File: src/rtl/ctrl_pipe_unit_pkg.sv
// arm_ctrl_pkg: control-bundle types, ALU/AM encodings and bubble constants for the ARM control pipeline
package arm_ctrl_pkg;
  localparam logic [3:0] ALU_ADD = 4'b0000;
  localparam logic [3:0] ALU_SUB = 4'b0010;
  localparam logic [3:0] ALU_NOP = 4'b1001;
  localparam logic [1:0] AM_IMM = 2'b00;
  localparam logic [1:0] AM_DEF = 2'b01;
  localparam logic [1:0] AM_LS_IMM = 2'b10;
  localparam logic [1:0] AM_REG = 2'b11;
  localparam logic [3:0] RD_LINK = 4'd14;
  // Indexed by data-processing opcode instr[24:21]; entry 15 (MVN) first
  localparam logic [15:0][3:0] ALU_MAP = {
    4'b1011, 4'b1100, 4'b1010, 4'b0111,
    4'b1001, 4'b1001, 4'b1001, 4'b1001,
    4'b0101, 4'b0011, 4'b0001, 4'b0000,
    4'b0100, 4'b0010, 4'b1000, 4'b0110
  };
  typedef struct packed {
    logic       valid;
    logic [3:0] alu_op;
    logic [1:0] am;
    logic       s;
    logic       load;
    logic       rf_en;
    logic       size;
    logic       rw;
    logic       e;
    logic       b;
    logic       bl;
    logic [3:0] rd;
  } ctrl_bundle_t;
  typedef struct packed {
    logic       valid;
    logic       load;
    logic       rf_en;
    logic       size;
    logic       rw;
    logic       e;
    logic [3:0] rd;
  } mem_ctrl_t;
  typedef struct packed {
    logic       valid;
    logic       load;
    logic       rf_en;
    logic [3:0] rd;
  } wb_ctrl_t;
  localparam ctrl_bundle_t BUBBLE = '{alu_op: ALU_NOP, am: AM_DEF, default: '0};
  function automatic mem_ctrl_t to_mem(ctrl_bundle_t c);
    return '{valid: c.valid, load: c.load, rf_en: c.rf_en, size: c.size, rw: c.rw, e: c.e, rd: c.rd};
  endfunction
  function automatic wb_ctrl_t to_wb(mem_ctrl_t m);
    return '{valid: m.valid, load: m.load, rf_en: m.rf_en, rd: m.rd};
  endfunction
endpackage

File: src/rtl/ctrl_pipe_unit_if.sv
// ctrl_pipe_unit_if: ID-stage inputs and per-stage control outputs of the control pipeline
interface ctrl_pipe_unit_if #(parameter int RD_W = 4, parameter int OP_W = 4);
  logic [31:0]     instr_id;
  logic [3:0]      flags_in;
  logic            flush;
  logic            hazard_stall;
  logic            ex_valid, ex_s, ex_load, ex_rf_en, ex_size, ex_rw, ex_e, ex_b, ex_bl;
  logic [OP_W-1:0] ex_alu_op;
  logic [1:0]      ex_am;
  logic [RD_W-1:0] ex_rd;
  logic            mem_valid, mem_load, mem_rf_en, mem_size, mem_rw, mem_e;
  logic [RD_W-1:0] mem_rd;
  logic            wb_valid, wb_load, wb_rf_en;
  logic [RD_W-1:0] wb_rd;
  modport master (
    output instr_id, flags_in, flush,
    input  hazard_stall, ex_valid, ex_alu_op, ex_am, ex_s, ex_load, ex_rf_en, ex_size, ex_rw, ex_e,
           ex_b, ex_bl, ex_rd, mem_valid, mem_load, mem_rf_en, mem_size, mem_rw, mem_e, mem_rd,
           wb_valid, wb_load, wb_rf_en, wb_rd
  );
  modport slave (
    input  instr_id, flags_in, flush,
    output hazard_stall, ex_valid, ex_alu_op, ex_am, ex_s, ex_load, ex_rf_en, ex_size, ex_rw, ex_e,
           ex_b, ex_bl, ex_rd, mem_valid, mem_load, mem_rf_en, mem_size, mem_rw, mem_e, mem_rd,
           wb_valid, wb_load, wb_rf_en, wb_rd
  );
endinterface

File: src/rtl/ctrl_pipe_unit_decode_cond.sv
// arm_decode_cond: combinational ARM control decode plus NZCV condition evaluation
module arm_decode_cond
  import arm_ctrl_pkg::*;
#(
  parameter bit COND_EN = 1'b1
) (
  input  logic [11:0]  hi_i,
  input  logic [3:0]   rd_i,
  input  logic [3:0]   flags_i,
  output ctrl_bundle_t ctrl_o,
  output logic         cond_pass_o
);
  logic [3:0] cond;
  logic [2:0] cls;
  logic [3:0] op;
  logic n, z, c, v, base;
  assign cond = hi_i[11:8];
  assign cls = hi_i[7:5];
  assign op = hi_i[4:1];
  assign {n, z, c, v} = flags_i;
  // Odd condition codes are the negation of the preceding even code; 1111 is the negation of AL
  assign base = cond[3:1] == 3'd0 ? z :
                cond[3:1] == 3'd1 ? c :
                cond[3:1] == 3'd2 ? n :
                cond[3:1] == 3'd3 ? v :
                cond[3:1] == 3'd4 ? (c && !z) :
                cond[3:1] == 3'd5 ? (n == v) :
                cond[3:1] == 3'd6 ? (!z && n == v) : 1'b1;
  assign cond_pass_o = !COND_EN || (base ^ cond[0]);
  always_comb begin
    ctrl_o = BUBBLE;
    ctrl_o.valid = 1'b1;
    if (cls[2:1] == 2'b00) begin
      ctrl_o.am = cls[0] ? AM_IMM : AM_REG;
      ctrl_o.s = hi_i[0];
      ctrl_o.alu_op = ALU_MAP[op];
      ctrl_o.rf_en = op[3:2] != 2'b10;
    end
    if (cls[2:1] == 2'b01) begin
      ctrl_o.am = cls[0] ? AM_REG : AM_LS_IMM;
      ctrl_o.alu_op = hi_i[3] ? ALU_ADD : ALU_SUB;
      ctrl_o.load = hi_i[0];
      ctrl_o.rw = !hi_i[0];
      ctrl_o.size = hi_i[2];
      ctrl_o.e = 1'b1;
      ctrl_o.rf_en = hi_i[0];
    end
    if (cls == 3'b101) begin
      ctrl_o.b = 1'b1;
      ctrl_o.bl = hi_i[4];
      ctrl_o.rf_en = hi_i[4];
    end
    ctrl_o.rd = ctrl_o.bl ? RD_LINK : rd_i;
  end
endmodule

File: src/rtl/ctrl_pipe_unit.sv
// ctrl_pipe_unit: load-use hazard detection and ID/EX, EX/MEM, MEM/WB control registers with bubble and flush
module ctrl_pipe_unit
  import arm_ctrl_pkg::*;
#(
  parameter bit COND_EN = 1'b1,
  parameter bit HAZARD_EN = 1'b1,
  parameter int RD_W = 4,
  parameter int OP_W = 4
) (
  input logic             clk,
  input logic             reset,
  ctrl_pipe_unit_if.slave bus
);
  logic [31:0] ins;
  logic [2:0] cls;
  ctrl_bundle_t dec, ex_q, ex_d;
  mem_ctrl_t mem_q;
  wb_ctrl_t wb_q;
  logic cond_pass, src_match, hazard, bubble;
  assign ins = bus.instr_id;
  assign cls = ins[27:25];
  arm_decode_cond #(.COND_EN(COND_EN)) u_dec (
    .hi_i       (ins[31:20]),
    .rd_i       (ins[15:12]),
    .flags_i    (bus.flags_in),
    .ctrl_o     (dec),
    .cond_pass_o(cond_pass)
  );
  assign src_match = (!cls[2] && ex_q.rd == ins[19:16]) ||
                     ((cls == 3'b000 || cls == 3'b011) && ex_q.rd == ins[3:0]) ||
                     (cls[2:1] == 2'b01 && !ins[20] && ex_q.rd == ins[15:12]);
  assign hazard = HAZARD_EN && ex_q.valid && ex_q.load && src_match;
  assign bus.hazard_stall = hazard && !bus.flush && !reset;
  assign bubble = !cond_pass || ins == 32'h0 || hazard || bus.flush;
  assign ex_d = bubble ? BUBBLE : dec;
  always_ff @(posedge clk) begin
    ex_q <= reset ? BUBBLE : ex_d;
    mem_q <= reset ? to_mem(BUBBLE) : to_mem(ex_q);
    wb_q <= reset ? to_wb(to_mem(BUBBLE)) : to_wb(mem_q);
  end
  assign bus.ex_valid = ex_q.valid;
  assign bus.ex_alu_op = OP_W'(ex_q.alu_op);
  assign bus.ex_am = ex_q.am;
  assign bus.ex_s = ex_q.s;
  assign bus.ex_load = ex_q.load;
  assign bus.ex_rf_en = ex_q.rf_en;
  assign bus.ex_size = ex_q.size;
  assign bus.ex_rw = ex_q.rw;
  assign bus.ex_e = ex_q.e;
  assign bus.ex_b = ex_q.b;
  assign bus.ex_bl = ex_q.bl;
  assign bus.ex_rd = RD_W'(ex_q.rd);
  assign bus.mem_valid = mem_q.valid;
  assign bus.mem_load = mem_q.load;
  assign bus.mem_rf_en = mem_q.rf_en;
  assign bus.mem_size = mem_q.size;
  assign bus.mem_rw = mem_q.rw;
  assign bus.mem_e = mem_q.e;
  assign bus.mem_rd = RD_W'(mem_q.rd);
  assign bus.wb_valid = wb_q.valid;
  assign bus.wb_load = wb_q.load;
  assign bus.wb_rf_en = wb_q.rf_en;
  assign bus.wb_rd = RD_W'(wb_q.rd);
endmodule
File: src/flat_wrapper.sv
// flat-port wrapper written by rule: the top's interface ports become plain ports
module ctrl_pipe_unit_flat import arm_ctrl_pkg::*;
#(
  parameter bit COND_EN = 1'b1,
  parameter bit HAZARD_EN = 1'b1,
  parameter int RD_W = 4,
  parameter int OP_W = 4
)
  (clk, reset, bus_instr_id, bus_flags_in, bus_flush, bus_hazard_stall, bus_ex_valid, bus_ex_alu_op, bus_ex_am, bus_ex_s, bus_ex_load, bus_ex_rf_en, bus_ex_size, bus_ex_rw, bus_ex_e, bus_ex_b, bus_ex_bl, bus_ex_rd, bus_mem_valid, bus_mem_load, bus_mem_rf_en, bus_mem_size, bus_mem_rw, bus_mem_e, bus_mem_rd, bus_wb_valid, bus_wb_load, bus_wb_rf_en, bus_wb_rd);
  ctrl_pipe_unit_if #(.RD_W(RD_W), .OP_W(OP_W)) bus_i ();
  input logic clk;
  input logic reset;
  input wire logic [$bits(bus_i.instr_id)-1:0] bus_instr_id;
  input wire logic [$bits(bus_i.flags_in)-1:0] bus_flags_in;
  input wire logic [$bits(bus_i.flush)-1:0] bus_flush;
  output wire logic [$bits(bus_i.hazard_stall)-1:0] bus_hazard_stall;
  output wire logic [$bits(bus_i.ex_valid)-1:0] bus_ex_valid;
  output wire logic [$bits(bus_i.ex_alu_op)-1:0] bus_ex_alu_op;
  output wire logic [$bits(bus_i.ex_am)-1:0] bus_ex_am;
  output wire logic [$bits(bus_i.ex_s)-1:0] bus_ex_s;
  output wire logic [$bits(bus_i.ex_load)-1:0] bus_ex_load;
  output wire logic [$bits(bus_i.ex_rf_en)-1:0] bus_ex_rf_en;
  output wire logic [$bits(bus_i.ex_size)-1:0] bus_ex_size;
  output wire logic [$bits(bus_i.ex_rw)-1:0] bus_ex_rw;
  output wire logic [$bits(bus_i.ex_e)-1:0] bus_ex_e;
  output wire logic [$bits(bus_i.ex_b)-1:0] bus_ex_b;
  output wire logic [$bits(bus_i.ex_bl)-1:0] bus_ex_bl;
  output wire logic [$bits(bus_i.ex_rd)-1:0] bus_ex_rd;
  output wire logic [$bits(bus_i.mem_valid)-1:0] bus_mem_valid;
  output wire logic [$bits(bus_i.mem_load)-1:0] bus_mem_load;
  output wire logic [$bits(bus_i.mem_rf_en)-1:0] bus_mem_rf_en;
  output wire logic [$bits(bus_i.mem_size)-1:0] bus_mem_size;
  output wire logic [$bits(bus_i.mem_rw)-1:0] bus_mem_rw;
  output wire logic [$bits(bus_i.mem_e)-1:0] bus_mem_e;
  output wire logic [$bits(bus_i.mem_rd)-1:0] bus_mem_rd;
  output wire logic [$bits(bus_i.wb_valid)-1:0] bus_wb_valid;
  output wire logic [$bits(bus_i.wb_load)-1:0] bus_wb_load;
  output wire logic [$bits(bus_i.wb_rf_en)-1:0] bus_wb_rf_en;
  output wire logic [$bits(bus_i.wb_rd)-1:0] bus_wb_rd;
  assign bus_i.instr_id = bus_instr_id;
  assign bus_i.flags_in = bus_flags_in;
  assign bus_i.flush = bus_flush;
  assign bus_hazard_stall = bus_i.hazard_stall;
  assign bus_ex_valid = bus_i.ex_valid;
  assign bus_ex_alu_op = bus_i.ex_alu_op;
  assign bus_ex_am = bus_i.ex_am;
  assign bus_ex_s = bus_i.ex_s;
  assign bus_ex_load = bus_i.ex_load;
  assign bus_ex_rf_en = bus_i.ex_rf_en;
  assign bus_ex_size = bus_i.ex_size;
  assign bus_ex_rw = bus_i.ex_rw;
  assign bus_ex_e = bus_i.ex_e;
  assign bus_ex_b = bus_i.ex_b;
  assign bus_ex_bl = bus_i.ex_bl;
  assign bus_ex_rd = bus_i.ex_rd;
  assign bus_mem_valid = bus_i.mem_valid;
  assign bus_mem_load = bus_i.mem_load;
  assign bus_mem_rf_en = bus_i.mem_rf_en;
  assign bus_mem_size = bus_i.mem_size;
  assign bus_mem_rw = bus_i.mem_rw;
  assign bus_mem_e = bus_i.mem_e;
  assign bus_mem_rd = bus_i.mem_rd;
  assign bus_wb_valid = bus_i.wb_valid;
  assign bus_wb_load = bus_i.wb_load;
  assign bus_wb_rf_en = bus_i.wb_rf_en;
  assign bus_wb_rd = bus_i.wb_rd;
  ctrl_pipe_unit #(.COND_EN(COND_EN), .HAZARD_EN(HAZARD_EN), .RD_W(RD_W), .OP_W(OP_W)) u_core (.clk(clk), .reset(reset), .bus(bus_i));
endmodule
File: config.mk
export PLATFORM = ihp-sg13g2
export DESIGN_NAME = ctrl_pipe_unit_flat
export DESIGN_NICKNAME = d
export VERILOG_FILES = /design/src/rtl/ctrl_pipe_unit_pkg.sv /design/src/rtl/ctrl_pipe_unit_if.sv /design/src/rtl/ctrl_pipe_unit_decode_cond.sv /design/src/rtl/ctrl_pipe_unit.sv /design/src/flat_wrapper.sv
export SDC_FILE = /design/constraint.sdc
export NUM_CORES = 1
export LEC_CHECK = 0
export BUFFER_PORTS_ARGS = -buffer_cell sg13g2_buf_4
export CAP_MARGIN = 20
export CORE_ASPECT_RATIO = 1.2
export CORE_MARGIN = 24
export CORE_UTILIZATION = 46
export CTS_CLUSTER_SIZE = 7
export DETAILED_ROUTE_END_ITERATION = 7
export PLACE_DENSITY = 0.78
export SYNTH_ARGS = -nofsm -noshare
export SYNTH_HDL_FRONTEND = slang
export SYNTH_SLANG_ARGS = --single-unit
export TNS_END_PERCENT = 20
File: constraint.sdc
create_clock -name clk -period 1 [get_ports clk]
set_input_delay 0.1 -clock clk [delete_from_list [all_inputs] [get_ports clk]]
set_output_delay 0.1 -clock clk [all_outputs]
set_load 0.02 [all_outputs]
==> flow_metrics.tcl <==
set metrics [dict create \
    outcome "complete, but fails checks" \
    violations "negative setup slack" \
    cts_buffer_depth 2 \
    ys_ff_latch 36 \
    ys.flop_type "dfrbpq_1" \
    fin_crit_sh 1.17 \
    grt_setup_unrepaired "yes" \
    io_buffers 75 \
    holdBufCountCts 0 \
    critical_path_arrival_ns 1.25 \
    overflow 0 \
    max_freq_ghz 0.858 \
    clk_pin_slew_ns 0.04 \
    grt_pass1_vias 1827 \
    clock_latency_ns 0.22 \
    die_width_um 127 \
    p_total_w 0.00310 \
    via_count 1729 \
    tap-cell-count 0 \
    crit_fanout 5 \
    hold_viol 0 \
    ys_types 33 \
    drt_wl_total_um 7920 \
    fp-row-count 24 \
    n_fill_cell 324 \
    ant_nets 0 \
    cts-root-buf "buf_4" \
    final_util 0.745 \
    gp_congestion 0.573 \
    cts_made_buffers 9 \
    core_area_mm2 0.00714 \
    setup-violations-final 20 \
    fin_ws_ns -0.165 \
    htreeDepth 3 \
    maxCapViolCount 0 \
    die_area_mm2 0.0181 \
    multiInputGateArea_mm2 0.00151 \
    grt_antenna_before_repair 0 \
    seq_area_mm2 0.00177 \
    cp-end-kind "flop" \
    final_common_cell "buf_4" \
    num-nets-final 380 \
    crit_type "flop to flop" \
    dpl.hpwl_um 6600 \
    drive_gt1_frac 0.341 \
    synth_area_mm2 0.00342 \
    die_y_um 142 \
    drt_iter0_markers 146 \
    cts_tree "done" \
    grt_usage 0.0628 \
    n_antenna_cell 0 \
    tightest_slew_ns 0.206 \
    first_pass_iters 4 \
    min_path_type "primary input to flop" \
    grt_max_degree 9 \
    drcViolationCount 0 \
    fin_worst_skew_ns 0.00749 \
    required_ns 1.09 \
    crit_path_start_kind "flop" \
    drv_fanout 0 \
    ys_seq_area_frac 0.515 \
    synthToLayoutAreaGrowth_pct 55.4 \
    yosys_warnings 1 \
    mostFrequentLayoutCells "buf_4 (86), buf_1 (44), tiehi (36)" \
    grt_pass1_wl_um 12100 \
    wl_per_cell_um 22.9 \
    slew_headroom 0.918 \
    ir_worst_vdd_uv 2720 \
    min_period_ns 1.17 \
    via_per_inst 5.00 \
    p_per_area_mw_per_mm2 583 \
    netlist_instances 179 \
    slew_viol_final 0 \
    synth_area_per_cell_um2 19.1 \
    cts_sinks 36 \
    io-pin-count 76 \
    start_util 0.479 \
    power_leakage_nw 154 \
]
sequential cells by signal (all words and copies together) (netlist names), 2 cells and up:
register              cells
u_core.bus.wb_rd          4
u_core.bus.ex_rd          4
u_core.bus.ex_am          2
u_core.bus.ex_alu_op      4
u_core.bus.mem_rd         4
what timing repair did:
| action | 4_1_cts | 5_1_grt |
|---|---|---|
| gates cloned | 0 | 0 |
| pin swaps | 8 | 4 |
| gates resized for setup | 8 | 3 |
| setup buffers | 5 | 4 |
| endpoints found under the hold margin | 0 | 0 |
| setup endpoints to repair | 19 | 20 |
worst max-delay path: stages (launching register included):
cell and delay, ns:
dfrbpq_2 0.23, xor2_1 0.14, nor4_2 0.05, a22oi_1 0.10, buf_1 0.09, nand3_1 0.12
buf_2 0.15, buf_2 0.09, nor4_2 0.07
cells in the mapped netlist (2+ instances only):
cell type  count  area (um2)
nor4_1        13         142
inv_1          7        38.1
nand4_1        4        43.5
or2_1          3        27.2
xor2_1        12         174
a21oi_2        2        29.0
and4_1         5        72.6
buf_1          3        21.8
a21o_1         2        25.4
and2_1         3        27.2
o21ai_1        6        54.4
nor2_1         7        50.8
dfrbpq_1      36        1760
buf_8          4        94.3
a21oi_1        7        63.5
nor2b_1       23         209
nor4_2         9         196
nand3_1        3        27.2
nand2b_1       3        27.2
nand2_1        6        43.5
xnor2_1        2        29.0
nor3_1         4        36.3
buf_4          3        43.5
a221oi_1       3        43.5
path summary, 6_finish.rpt:
| kind | startpoint | to | slack [ns] | cells past startpoint |
|---|---|---|---|---|
| worst max-delay path | u_core.bus.ex_rd[3]$_SDFF_PP0_ | u_core.bus.ex_rd[0]$_SDFF_PP0_ | -0.17 | 8 |
| worst min-delay path | bus_instr_id[22] | u_core.bus.ex_size$_SDFF_PP0_ | 0.08 | 3 |
| worst max register to register | u_core.bus.ex_rd[3]$_SDFF_PP0_ | u_core.bus.ex_rd[0]$_SDFF_PP0_ | -0.17 | 8 |
| worst min register to register | u_core.bus.mem_rd[0]$_SDFF_PP0_ | u_core.bus.wb_rd[0]$_SDFF_PP0_ | 0.27 | 1 |
where the power goes:
| group | switching [W] | internal (W) |
|---|---|---|
| logic | 0.000203 | 0.000221 |
| clock network | 0.000319 | 0.000375 |
| registers | 0.0000118 | 0.00197 |
| total | 0.000534 | 0.00257 |
kinds of logic (layout without fill, tap and decap cells):
| kind of cell | count (synthesis) | after routing | synth area share |
|---|---|---|---|
| flops | 36 | 36 | 0.515 |
| simple gates | 89 | 89 | 0.288 |
| xor+xnor | 14 | 14 | 0.0594 |
| other cells | 1 | 36 | 0.00212 |
| compound gates | 21 | 21 | 0.0663 |
| mux | 1 | 1 | 0.0111 |
| buf+inv | 17 | 149 | 0.0578 |
cell type report:
type / count / area share
Tie cell: 36 / 0.0491
Clock inverter: 4 / 0.00409
Timing Repair Buffer: 126 / 0.293
Sequential cell: 36 / 0.333
Multi-Input combinational cell: 125 / 0.285
Inverter: 7 / 0.00716
Clock buffer: 12 / 0.0287
stage by stage:
step	instances	hold slack, ns	setup TNS (ns)	instance area, um2	setup slack [ns]
6_report	346	0.0790	-2.56	5320	-0.165
5_1_grt	346	0.0565	-4.60	5320	-0.274
4_1_cts	342	0.0604	-2.31	5270	-0.185
3_5_place_dp	321	0.266	-0.887	4980	-0.0810
3_3_place_gp	321	0.262	-0.556	4980	-0.0724
2_1_floorplan	214	0.186	-0.460	3690	-0.0662
metal layers:
metal | part of all wire | track usage | wire [um]
Metal5 | 0 | 0 | 0
Metal4 | 0.012 | 0 | 93
Metal3 | 0.47 | 0.102 | 3690
Metal2 | 0.52 | 0.155 | 4140
(Power assumes the default switching activity.)
